[src/rtl/pipe_stage_skid.sv]
// pipe_stage_skid
//   Ready/valid pipeline stage register with a two-entry skid buffer, a
//   synchronous flush that inserts a bubble, and a saturating stall counter.
//   Control and data payloads are kept apart so a bubble zeroes only control.
//
// Ports
//   clk        : clock, rising edge
//   rst        : asynchronous active-high reset
//   in_valid   : upstream word present
//   in_ready   : stage can accept a word (straight from a flop)
//   in_ctrl    : upstream control field  [CTRL_W]
//   in_data    : upstream data field     [DATA_W]
//   out_valid  : output word present
//   out_ready  : downstream accepts the word
//   out_ctrl   : control field, zero whenever out_valid=0
//   out_data   : data field, holds last value when empty
//   flush      : synchronous kill of all held words
//   stall_cnt  : saturating count of cycles with out_valid && !out_ready
module pipe_stage_skid #(
  parameter int unsigned CTRL_W = 19,
  parameter int unsigned DATA_W = 180,
  parameter int unsigned CNT_W  = 16
) (
  input  logic              clk,
  input  logic              rst,
  input  logic              in_valid,
  output logic              in_ready,
  input  logic [CTRL_W-1:0] in_ctrl,
  input  logic [DATA_W-1:0] in_data,
  output logic              out_valid,
  input  logic              out_ready,
  output logic [CTRL_W-1:0] out_ctrl,
  output logic [DATA_W-1:0] out_data,
  input  logic              flush,
  output logic [CNT_W-1:0]  stall_cnt
);

  typedef enum logic [1:0] {
    EMPTY = 2'd0,
    ONE   = 2'd1,
    FULL  = 2'd2
  } state_t;

  state_t              r_state;
  logic                r_m_valid;
  logic [CTRL_W-1:0]   r_m_ctrl;
  logic [DATA_W-1:0]   r_m_data;
  logic                r_s_valid;
  logic [CTRL_W-1:0]   r_s_ctrl;
  logic [DATA_W-1:0]   r_s_data;
  logic                r_in_ready;
  logic [CNT_W-1:0]    r_stall;

  logic                w_accept;
  logic                w_drain;
  logic                w_stalled;

  assign w_accept  = in_valid && r_in_ready;
  assign w_drain   = r_m_valid && out_ready;
  assign w_stalled = r_m_valid && !out_ready;

  assign in_ready  = r_in_ready;
  assign out_valid = r_m_valid;
  // Bubbles must never issue writes downstream.
  assign out_ctrl  = r_m_valid ? r_m_ctrl : '0;
  assign out_data  = r_m_data;
  assign stall_cnt = r_stall;

  always_ff @(posedge clk or posedge rst) begin
    if (rst) begin
      r_state    <= EMPTY;
      r_m_valid  <= 1'b0;
      r_m_ctrl   <= '0;
      r_m_data   <= '0;
      r_s_valid  <= 1'b0;
      r_s_ctrl   <= '0;
      r_s_data   <= '0;
      r_in_ready <= 1'b1;
      r_stall    <= '0;
    end else begin
      // Stall counting is independent of flush; saturates instead of wrapping.
      if (w_stalled && (r_stall != '1)) begin
        r_stall <= r_stall + 1'b1;
      end

      if (flush) begin
        // Data registers are deliberately left untouched.
        r_state    <= EMPTY;
        r_m_valid  <= 1'b0;
        r_s_valid  <= 1'b0;
        r_in_ready <= 1'b1;
      end else begin
        case (r_state)
          EMPTY: begin
            if (w_accept) begin
              r_m_ctrl  <= in_ctrl;
              r_m_data  <= in_data;
              r_m_valid <= 1'b1;
              r_state   <= ONE;
            end
          end
          ONE: begin
            if (w_accept && w_drain) begin
              r_m_ctrl <= in_ctrl;
              r_m_data <= in_data;
            end else if (w_accept) begin
              // Downstream blocked: park the new word in the skid entry.
              r_s_ctrl   <= in_ctrl;
              r_s_data   <= in_data;
              r_s_valid  <= 1'b1;
              r_in_ready <= 1'b0;
              r_state    <= FULL;
            end else if (w_drain) begin
              r_m_valid <= 1'b0;
              r_state   <= EMPTY;
            end
          end
          FULL: begin
            if (w_drain) begin
              r_m_ctrl   <= r_s_ctrl;
              r_m_data   <= r_s_data;
              r_s_valid  <= 1'b0;
              r_in_ready <= 1'b1;
              r_state    <= ONE;
            end
          end
          default: begin
            r_state    <= EMPTY;
            r_m_valid  <= 1'b0;
            r_s_valid  <= 1'b0;
            r_in_ready <= 1'b1;
          end
        endcase
      end
    end
  end

endmodule

[config.mk]
export PLATFORM = ihp-sg13g2
export DESIGN_NAME = pipe_stage_skid
export DESIGN_NICKNAME = d
export VERILOG_FILES = /design/src/rtl/pipe_stage_skid.sv
export SDC_FILE = /design/constraint.sdc
export NUM_CORES = 1
export LEC_CHECK = 0
export ABC_CLOCK_PERIOD_IN_PS = 7900
export BUFFER_PORTS_ARGS = -buffer_cell sg13g2_buf_2
export CORE_MARGIN = 24
export CORE_UTILIZATION = 45
export DETAILED_ROUTE_END_ITERATION = 6
export PLACE_DENSITY = 0.72
export SYNTH_ARGS = -nofsm -noshare
export SYNTH_HDL_FRONTEND = slang
export SYNTH_SLANG_ARGS = --single-unit
[constraint.sdc]
create_clock -name clk -period 7.9 [get_ports clk]
set_input_delay 0.395 -clock clk [delete_from_list [all_inputs] [get_ports clk]]
set_output_delay 0.395 -clock clk [all_outputs]
set_load 0.01 [all_outputs]
Word-level counts from Yosys, hierarchy flattened. Index checks and enable logic that the tools add are counted. Widths: inputs -> output; s select.

Add/subtract/negate cells: 1. Multiply operators: 0. Div/mod/pow operators: 0. Magnitude comparators: 0. Equality and inequality tests: 15. Shift-type cells: 0. Mux-type cells: 27. Bitwise gates (word level): 2. Reductions and logical operators: 13.

Operator list (count): $mux 180 (3); $pmux 180 s3 (1); $mux 19 (4); $pmux 19 s3 (1); $ne 3x3->1 const B (6); $add 16x1->16 const B (1); $ne 16x16->1 const B (1); $mux 2 (6); $reduce_and 4->1 (3); $ne 2x2->1 const B (5); $reduce_and 5->1 (2); $mux 1 (9); $pmux 1 s3 (2); $pmux 2 s3 (1); $logic_and 1x1->1 (5); $ne 4x4->1 const B (1); $reduce_bool 3->1 (1); $eq 2x1->1 const B (1); $eq 2x2->1 const B (1); $logic_not 2->1 (1); $not 1->1 (2); $logic_not 1->1 (1).

Bits in registers: 418. Bits in latches: 0. Memory bits (writable): 0. Bits in read-only memories: 0. Bits of input ports: 204. Output and inout port bits: 217. Logic and storage cells: 66. Memories kept: 0.

Longest topological paths before layout. Gate-level depths: netlist (run 1).

Depth after elaboration: 6. Depth in mapped cells: 9. Mapped depth without buffers: 4.

Worst setup path after synthesis (run 1). OpenSTA, ideal clock, no wires.

Path type: input port to flip-flop. Start point: input port in_valid. End point: register r_m_data[100], in the netlist out_data[100]. Library setup time: 122 ps. Arrival time: 1139 ps. Required time: 7778 ps. Setup slack: 6639 ps. Cell stages on the path: 7. Path buffers: 3. Cell sequence: nor2b_1 > nand3_1 > a21oi_2 > buf_8 > buf_16 > buf_16 > mux2_1.

Word-level cells in the longest chain between the ends: 4. Elaborated cells on any way between the ends: 5. Classes of those cells: eq/ne: 2; reduce/logical: 3.

Ends and longest elaborated chain: start: declaration (line 26) `input logic in_valid,`; $logic_and 1x1->1 * (line 58) `assign w_accept = in_valid && r_in_ready;`; $logic_and 1x1->1 (line 103) `if (w_accept && w_drain) begin`; $ne 2x2->1 (no source line); $reduce_and 5->1 (no source line) *; end signal: assignment (line 97) `r_m_data <= in_data;`; end signal: assignment (line 105) `r_m_data <= in_data;`; end signal: assignment (line 121) `r_m_data <= r_s_data;`; end: declaration (line 47) `logic [DATA_W-1:0] r_m_data;`.

Every way passes the cells marked *; elsewhere a longest branch is shown, timed or not. A chain may end at the register's enable or synchronous reset.

Worst setup path in the final report (run 1).
Start point: register r_m_valid, in the netlist out_valid. End point: register r_m_data[172], in the netlist out_data[172].

Word-level cells in the longest chain between the ends: 4. Elaborated cells on any way between the ends: 5. Classes of those cells: eq/ne: 2; reduce/logical: 3.

Ends and longest elaborated chain: start: declaration (line 45) `logic r_m_valid;`; start signal: assignment (line 72) `r_m_valid <= 1'b0;`; start signal: assignment (line 89) `r_m_valid <= 1'b0;`; start signal: assignment (line 98) `r_m_valid <= 1'b1;`; $logic_and 1x1->1 * (line 59) `assign w_drain = r_m_valid && out_ready;`; $logic_and 1x1->1 (line 103); $ne 2x2->1 (no source line); $reduce_and 5->1 (no source line) *.

Marks and branches as above.

==> qor.txt, run 1 <==
Outcome -> finished clean
DR vias/cell -> 6.32
Clk Latency, worst-skew pair -> 0.35 ns
Num tapcells -> 0
Largest net degree at the start of global routing -> 9
Crit-path max FO -> 8
Register-to-Register Path Depth -> 10
Most frequent cells in the layout -> 601 x mux2_1, 420 x buf_2, 418 x dfrbpq_1, 162 x buf_1, 57 x buf_16
HPWL after DPL -> 54,600 um
Mapped Cells -> 1,199
Hold-fix buffer count after cts -> 0
Worst R2R End -> out_data[172]
Total gr overflow -> 0
Starting DRT DRC Count -> 511
Final Hold Violating Endpoints -> 0
Fin Setup TNS -> 0 ns
Final Slew Violations -> 0
Num ports -> 421
Worst hold stages -> 2
Clk_skew -> 0.0138 ns
Drt first pass iters -> 4
Maximum vdd ir drop -> 4190 uV
Post-CTS Repair Setup Buffers -> 0
Kind of start point of the critical path -> flop
Layout cell share with drive strength beyond 1 -> 27.8%
Htree depth -> 3
Critical path buffers and inverters -> 6
Fill cells -> 3,679
Synth Area per Inst -> 28.2 um2
Hold endpoint -> out_valid
Drc violations -> 0
Max_slew headroom -> 79.4%
Final nets -> 1,974
Vias in the first global route -> 12,717
Pins over their fanout limit -> 0
First-pass GRT wire length -> 99,800 um
Max Cap Viol -> 0
# rows -> 71
Synth unique cells -> 31
Chip width -> 322 um
Slowest-stage cell, CP -> buf_1
Hold WC Path Type -> input port to flop
Synthesized flop and latch total -> 418
CORE AREA -> 73,600 um2
I/O Buffers -> 420
Final ANT Viol Nets -> 0
Final Cycle Share -> 31.0%
Peak Freq -> 409 MHz
Mapped Nets -> 1,403
Synth-to-layout area growth -> 18.5%
Die Height -> 322 um
Worst-path cell chain -> and2_1, a22oi_1, a21oi_2, buf_1, buf_1, buf_1, buf_1, buf_1, buf_1, mux2_1
Initial Util -> 46.0%
R2R setup slack -> 5.45 ns
Worst path arrival time -> 2.68 ns
Via count -> 11,197
Commonest non-fill, non-tap cell in the layout -> mux2_1
Reg-to-Reg Start -> out_valid
Critical Path RT -> 8.13 ns
Worst Setup Path Type -> flop to flop
Initial antenna violation count -> 0
LEAKAGE -> 2420 nW
Clock root buffer -> buf_8
CTS max path bufs -> 3
CTS tree -> built
Clock period minus worst slack -> 2.45 ns
Tot Pwr -> 7.68 mW
CP dominant cell by count -> buf_1
Slowest stage delay, CP -> 0.26 ns
Placer congestion estimate -> 0.583
Post_cts resized -> 0
Routed len/inst -> 38.6 um
CP delay by family, top -> buffers and inverters
Hold path start -> flush
Total Routing Usage GR -> 8.35%
TritonCTS buffer count -> 62
# diodes -> 0
Clock Sinks -> 418
RSZ-0062 raised after global routing -> no
Ys Warns -> 1
Die ar. -> 104,000 um2
Power per cell area -> 191 nW/um2
Crit end category -> flop
Final setup fails -> 0
Synthesized area -> 33,900 um2
Routed WL -> 68,300 um
Actual slew at the worst max-slew pin -> 0.515 ns
Sequential element share of the synthesized area -> 60.5%
Clock transition at path regs -> 0.03 ns
[power by group]
group          switching [mW]  total, mW  internal (mW)
combinational           0.549       1.40          0.847
sequential              0.354       4.55           4.20
clock                   0.602       1.73           1.12
total                    1.51       7.68           6.17
[cell type report]
type	instances	area, um2	area share, %
Clock buffer	66	2800	6.97
Inverter	8	43.5	0.108
Multi-Input combinational cell	698	11800	29.5
Sequential cell	418	20500	51.0
Timing Repair Buffer	582	4990	12.4
[worst max-delay path by stage]
stage | end | from | slack, ns | cells past startpoint
2_1_floorplan | in_ready | rst | 0.27 | 1
3_3_place_gp | out_data[175] | in_valid | 5.24 | 11
3_5_place_dp | out_data[170] | in_valid | 5.18 | 11
4_1_cts | r_s_data[87] | in_ready | 5.39 | 9
5_1_grt | r_s_data[87] | in_ready | 5.23 | 9
6_report | out_data[172] | out_valid | 5.45 | 10
[layer usage]
metal	vias up	wire [um]	track usage, %
Metal1	5790	-	-
Metal3	102	31500	14.0
Metal4	2	793	0.00409
Metal5	-	2	0
Metal2	5303	36000	20.0
[logic make-up after synthesis]
family	synth area share (%)
mux	32.2
flops	60.5
buf+inv	4.57
simple gates	2.02
compound gates	0.455
xor+xnor	0.300
[registers in the layout (all words and copies together), names as in the netlist]
register	flops
r_s_data	180
in_ready	1
stall_cnt	16
r_m_ctrl	19
out_data	180
r_s_ctrl	19
out_valid	1
r_state	2
[synthesized netlist by cell type, drive strengths merged]
cell | count | share of area, %
dfrbpq | 418 | 60
inv | 8 | 0.13
mux2 | 601 | 32
and2 | 22 | 0.59
nor2b | 3 | 0.091
nand3b | 3 | 0.11
nand2b | 2 | 0.070
xnor2 | 3 | 0.13
o21ai | 7 | 0.19
nand3 | 7 | 0.19
nand2 | 13 | 0.29
xor2 | 4 | 0.17
a21oi | 7 | 0.20
nor3 | 4 | 0.13
nor2 | 12 | 0.26
nand4 | 3 | 0.096
a22oi | 2 | 0.064
and3 | 1 | 0.037
nor4 | 3 | 0.13
or3 | 1 | 0.037
buf | 75 | 4.4
[stage by stage]
step                util [%]  hold WS, ns  cell area, um2  worst slack (ns)  std cells
global placement        50.8        0.300           37400              5.24       1706
global route            54.6        0.178           40200              5.23       1772
CTS                     54.6        0.193           40200              5.39       1772
detailed placement      50.8        0.299           37400              5.18       1706
floorplan                  -        0.291           33900             0.268       1199
finish                  54.6        0.237           40200              5.45       1772
(Power assumes the default switching activity.)
==> inputs of run 2 (changes only) <==
Settings changed: ABC_AREA set to 1, ABC_CLOCK_PERIOD_IN_PS 7900 to 2400, PLACE_DENSITY 0.72 to 0.69.
Clock period 7.9 ns to 2.4 ns, I/O delays scaled along.
==> run 2 against run 1 <==
Against the previous run:
- clock skew fell by 0.0017 ns
- synthesized cell count rose by 75%
- critical path depth did not move
- hold slack got worse by 0.21 ns
- sequential share of layout area fell by 5.0 points
- critical endpoint is now stall_cnt[1]
- largest power group unchanged
==> qor.txt, run 2 <==
Outcome -> finished clean
CTS max path bufs -> 3 (unchanged)
Slowest stage delay, CP -> 0.25 ns (about the same)
Worst Setup Path Type -> flop to flop
Post_cts resized -> 0 (unchanged)
Chip width -> 321 um (-0.41%)
Synth unique cells -> 20 (-35%)
Actual slew at the worst max-slew pin -> 0.334 ns (-0.181 ns)
Synth-to-layout area growth -> 32.8%
Routed WL -> 80,600 um (+18%)
Largest net degree at the start of global routing -> 9 (unchanged)
Kind of start point of the critical path -> flop
Num tapcells -> 0 (unchanged)
Critical Path RT -> 2.61 ns (-5.52 ns)
Placer congestion estimate -> 0.587 (+0.57%)
# rows -> 71 (unchanged)
Via count -> 16,920 (+51%)
Post-CTS Repair Setup Buffers -> 0 (unchanged)
Critical path buffers and inverters -> 1 (-5)
Maximum vdd ir drop -> 8910 uV (+110%)
Most frequent cells in the layout -> 435 x buf_2, 418 x dfrbpq_1, 414 x nor2_1, 403 x a21oi_1, 271 x buf_1
Slowest-stage cell, CP -> o21ai_1
Clk_skew -> 0.0122 ns (-0.00165 ns)
Max Cap Viol -> 0 (unchanged)
Clock period minus worst slack -> 1.98 ns (-0.463 ns)
LEAKAGE -> 2150 nW (-11%)
Synthesized flop and latch total -> 418 (unchanged)
Drc violations -> 0 (unchanged)
Hold-fix buffer count after cts -> 198 (+198)
Main area contributors after synthesis -> dfrbpq_1 61%, a21oi_1 11%, nor2_1 9.0%
Synth cell count leaders -> 418 x dfrbpq_1, 414 x nor2_1, 403 x a21oi_1
Worst path arrival time -> 2.19 ns (-0.49 ns)
Clock root buffer -> buf_8
Final ANT Viol Nets -> 0 (unchanged)
Final setup fails -> 0 (unchanged)
Storage element area -> 20,500 um2 (unchanged)
Worst-path cell chain -> nand2_2, nor3_2, nand4_1, nor3_2, nand3_1, nand2b_1, o21ai_1, buf_1, nand2_1, o21ai_1
Total Routing Usage GR -> 9.98% (+1.6 points)
Mapped Cells -> 2,100 (+75%)
Final nets -> 3,137 (+59%)
# diodes -> 0 (unchanged)
Fin Setup TNS -> 0 ns (unchanged)
Routed len/inst -> 27.5 um (-29%)
DR vias/cell -> 5.76 (-8.8%)
Die ar. -> 103,000 um2 (-0.81%)
Hold WC Path Type -> input port to flop
Primary FF master, synth -> dfrbpq_1
Count leader, synth -> dfrbpq_1
Clock transition at path regs -> 0.03 ns (about the same)
CORE AREA -> 73,200 um2 (-0.53%)
Post-Layout Cell Count -> 2,935 (+66%)
TritonCTS buffer count -> 62 (unchanged)
Num ports -> 421 (unchanged)
Sequential element share of the synthesized area -> 61.0% (+0.58 points)
Power per cell area -> 596 nW/um2 (+210%)
I/O Buffers -> 420 (unchanged)
RSZ-0062 raised after global routing -> no
Starting DRT DRC Count -> 825 (+61%)
Crit-path max FO -> 8 (unchanged)
Die Height -> 321 um (-0.41%)
Multi-input logic area -> 10,700 um2 (-9.5%)
CTS tree -> built
Peak Freq -> 504 MHz (+23%)
Finished layout cell area -> 44,500 um2 (+11%)
Final Cycle Share -> 82.6% (+52 points)
Commonest non-fill, non-tap cell in the layout -> buf_2
Htree depth -> 3 (unchanged)
Layout cell share with drive strength beyond 1 -> 17.4% (-10 points)
Initial Util -> 45.8% (-0.20 points)
Final Slew Violations -> 0 (unchanged)
Mapped Nets -> 2,304 (+64%)
Vias in the first global route -> 17,323 (+36%)
CP delay by family, top -> simple AND/OR/NAND/NOR gates
Post-Route Utilization -> 60.9% (+6.3 points)
Crit end category -> flop
Total gr overflow -> 0 (unchanged)
Fill cells -> 3,631 (-1.3%)
DP Cell Count -> 2,671 (+57%)
Clock Sinks -> 418 (unchanged)
Placed cell areas -> 38,500 um2 (+3.1%)
Ys Warns -> 1 (unchanged)
Post-synth top area share -> 61.0% (+0.58 points)
Final Hold Violating Endpoints -> 0 (unchanged)
Max_slew headroom -> 86.7% (+7.2 points)
Synth area leader -> dfrbpq_1
Initial antenna violation count -> 0 (unchanged)
Pins over their fanout limit -> 0 (unchanged)
Clk Latency, worst-skew pair -> 0.35 ns (about the same)
Drt first pass iters -> 5 (+1)
HPWL after DPL -> 60,900 um (+11%)
First-pass GRT wire length -> 122,000 um (+22%)
Synthesized area -> 33,500 um2 (-0.95%)
Synth Area per Inst -> 16.0 um2 (-43%)
## run 2: logic make-up after synthesis
family / Yosys count / share of synthesized area (%)
buffers and inverters: 379 / 7.01
flip-flops: 418 / 61.0
XOR/XNOR: 11 / 0.476
AND/OR/NAND/NOR: 670 / 14.7
AO/OA/AOI/OAI: 622 / 16.8
## run 2: layer usage
metal	up-vias	track usage, %	wire (um)
Metal1	8716	-	-
Metal2	7852	24.6	42600
Metal3	352	15.9	35400
Metal4	0	0.301	2520
Metal5	-	0	0
## run 2: path summary, 6_finish.rpt
path	slack (ns)	end	from	cells past startpoint
worst max register to register	0.42	stall_cnt[1]	stall_cnt[1]	10
max in group asynchronous	1.41	r_s_data[146]	rst	6
min in group asynchronous	0.18	r_s_data[114]	rst	3
worst min register to register	0.29	r_s_data[5]	r_s_data[5]	2
worst min-delay path	0.03	r_s_data[68]	in_data[68]	3
worst max-delay path	0.42	stall_cnt[1]	stall_cnt[1]	10
## run 2: power breakdown
part	switching, mW	total [mW]	internal (mW)
combinational	3.40	5.85	2.45
clock	1.99	5.69	3.70
sequential	1.10	15.0	13.9
total	6.50	26.5	20.0
## run 2: area by class of cell
class                      instances  area share, %
sequential                       418           46.0
multi-input combinational       1303           24.1
timing repair buffer             909           20.7
clock buffer                      66           6.28
inverter                         239           2.94
## run 2: through the flow
step,hold slack (ns),power (mW),worst slack (ns)
final,0.0307,26.5,0.417
after global routing,0.00153,27.8,0.214
after CTS,0.00138,26.6,0.415
after detailed placement,0.282,20.6,0.458
after global placement,0.278,20.4,0.604
after floorplan,0.234,17.8,0.269
## run 2: worst min-delay path, delay by kind of cell
kind,cells,cell delay [ns]
buffers and inverters,2,0.13
AOI/OAI and AO/OA,1,0.08
==> inputs of run 3 (changes only) <==
Settings changed: ABC_CLOCK_PERIOD_IN_PS 2400 to 1800, PLACE_DENSITY 0.69 to 0.72.
Clock period 2.4 ns to 1.8 ns, I/O delays scaled along.
==> run 3 against run 2 <==
Against the previous run:
- global-route usage up 0.18 points
- sequential cell count unchanged
- worst setup slack got worse by 0.33 ns
- clock power rose by 34%
- cell area grew 0.65%
- sequential power up 33%
- count of clock-buffer cells in the layout is the same
- power is 34% higher
==> qor.txt, run 3 (synthesis results as in run 2) <==
LEAKAGE -> 2150 nW (+0.13%)
Int Power -> 26.8 mW (+34%)
Initial Util -> 45.8% (unchanged)
Clk Latency, worst-skew pair -> 0.36 ns (about the same)
Clock period minus worst slack -> 1.72 ns (-0.266 ns)
Largest net degree at the start of global routing -> 9 (unchanged)
Final Hold Violating Endpoints -> 0 (unchanged)
CORE AREA -> 73,200 um2 (unchanged)
Metal2 wire length -> 44,300 um (+4.0%)
Clock transition at path regs -> 0.03 ns (about the same)
# rows -> 71 (unchanged)
Pins over their fanout limit -> 0 (unchanged)
Crit-path max FO -> 5 (-3)
Power per cell area -> 793 nW/um2 (+33%)
TritonCTS buffer count -> 62 (unchanged)
Metal3 routed WL -> 35,300 um (-0.47%)
Total Routing Usage GR -> 10.2% (+0.18 points)
Num ports -> 421 (unchanged)
Sequential power share -> 56.4% (about the same)
Clk_skew -> 0.0112 ns (-0.00102 ns)
WL Metal4 -> 2540 um (+0.63%)
Fill cells -> 3,537 (-2.6%)
Initial antenna violation count -> 0 (unchanged)
Peak Freq -> 582 MHz (+15%)
Routed WL -> 82,200 um (+2.0%)
Die Height -> 321 um (unchanged)
Clock root buffer -> buf_8
Htree depth -> 3 (unchanged)
Final setup fails -> 0 (unchanged)
Most frequent cells in the layout -> 439 x buf_2, 416 x dfrbpq_1, 413 x nor2_1, 403 x a21oi_1, 259 x buf_1
Max Cap Viol -> 0 (unchanged)
Routed len/inst -> 27.9 um (+1.5%)
Finished layout cell area -> 44,800 um2 (+0.65%)
Clock Sinks -> 418 (unchanged)
Drt first pass iters -> 5 (unchanged)
Outcome -> finished clean
CTS tree -> built
Switching Fraction -> 24.7% (+0.21 points)
Final Cycle Share -> 95.4% (+13 points)
Final nets -> 3,150 (+0.41%)
Placer congestion estimate -> 0.588 (+0.24%)
Num tapcells -> 0 (unchanged)
Layout cell share with drive strength beyond 1 -> 18.2% (+0.81 points)
Hold WC Path Type -> input port to asynchronous set/reset pin
Comb pwr share -> 22.2% (about the same)
Starting DRT DRC Count -> 1,065 (+29%)
Commonest non-fill, non-tap cell in the layout -> buf_2
Worst path arrival time -> 1.93 ns (-0.26 ns)
Final Slew Violations -> 0 (unchanged)
Maximum vdd ir drop -> 14,700 uV (+65%)
Placed cell areas -> 38,700 um2 (+0.49%)
CTS max path bufs -> 3 (unchanged)
Actual slew at the worst max-slew pin -> 0.297 ns (-0.0377 ns)
Clk pwr share -> 21.4% (about the same)
Final ANT Viol Nets -> 0 (unchanged)
Critical Path RT -> 2.02 ns (-0.59 ns)
Fin Setup TNS -> 0 ns (unchanged)
HPWL after DPL -> 60,600 um (-0.42%)
First-pass GRT wire length -> 125,000 um (+2.1%)
Kind of start point of the critical path -> flop
I/O Buffers -> 420 (unchanged)
NetSw -> 8.78 mW (+35%)
Chip width -> 321 um (unchanged)
Crit end category -> flop
Vias in the first global route -> 17,466 (+0.83%)
Total gr overflow -> 0 (unchanged)
Max_slew headroom -> 88.2% (+1.5 points)
Drc violations -> 0 (unchanged)
Via count -> 17,289 (+2.2%)
DR vias/cell -> 5.86 (+1.7%)
# diodes -> 0 (unchanged)
Synth-to-layout area growth -> 33.6%
Die ar. -> 103,000 um2 (unchanged)
Worst Setup Path Type -> flop to flop
==> run 3: changes by cell type in the layout (fill, tap and decap cells not counted) <==
| cell | previous run | this run |
|---|---|---|
| buf_4 | 3 | 20 |
| nor2_1 | 414 | 413 |
| inv_8 | 0 | 1 |
| dlygate4sd3_1 | 198 | 200 |
| nor2_2 | 0 | 1 |
| buf_1 | 271 | 259 |
| dfrbpq_2 | 0 | 2 |
| dfrbpq_1 | 418 | 416 |
| buf_2 | 435 | 439 |
| inv_4 | 1 | 0 |
| buf_8 | 11 | 13 |
==> run 3: power by group through the flow <==
stage	sequential, mW	combinational [mW]	clock [mW]
final	20.0	7.91	7.61
after global routing	20.3	8.81	7.99
after CTS	20.0	7.81	7.66
after detailed placement	20.1	7.46	0
after global placement	20.0	7.24	0
after floorplan	20.0	3.69	0
==> run 3: timing repair <==
item	CTS	global route
endpoints found under the hold margin	327	0
setup endpoints to repair	0	16
resized for setup	0	4
hold buffers	200	0
setup buffers	0	8
==> run 3: final timing paths <==
path | end | cells after the start | startpoint | slack [ns]
max | stall_cnt[8] | 12 | stall_cnt[0] | 0.08
min | out_data[107] | 3 | rst | 0.10
max reg2reg | stall_cnt[8] | 12 | stall_cnt[0] | 0.08
min reg2reg | r_s_ctrl[8] | 2 | r_s_ctrl[8] | 0.29
max in group asynchronous | r_s_data[18] | 5 | rst | 1.09
min in group clk | in_ready | 4 | in_valid | 0.11
==> run 3: routing by layer <==
metal / share of wire [%] / vias to the layer above / track usage, %
Metal1: - / 8739 / -
Metal5: 0.034 / - / 0
Metal2: 54 / 8184 / 25.6
Metal3: 43 / 362 / 15.8
Metal4: 3.1 / 4 / 0.284
==> run 3: worst max-delay path: stages (launching register included) <==
cell,delay [ns]
dfrbpq_2,0.21
nand2_2,0.08
nor3_2,0.15
nand4_1,0.25
nor3_2,0.15
nand3_1,0.11
nand2b_1,0.11
o21ai_1,0.11
buf_2,0.13
buf_1,0.07
buf_1,0.10
nand2_1,0.06
o21ai_1,0.04
==> run 3: area by class of cell <==
type / instances / area [um2] / share of cell area, %
Clock buffer: 66 / 2800 / 6.24
Sequential cell: 418 / 20500 / 45.7
Timing Repair Buffer: 922 / 9510 / 21.2
Inverter: 239 / 1320 / 2.93
Multi-Input combinational cell: 1303 / 10700 / 23.9
==> run 3: stage by stage <==
step	power, mW	std cells	setup WS [ns]	util [%]	hold WS [ns]
after floorplan	23.7	2100	0.274	-	0.204
after global placement	27.2	2674	0.0785	52.9	0.276
after detailed placement	27.5	2674	0.0232	52.9	0.281
after CTS	35.5	2940	0.0102	61.2	0.0743
after global routing	37.1	2948	-0.0645	61.3	0.0630
final	35.6	2948	0.0830	61.3	0.103
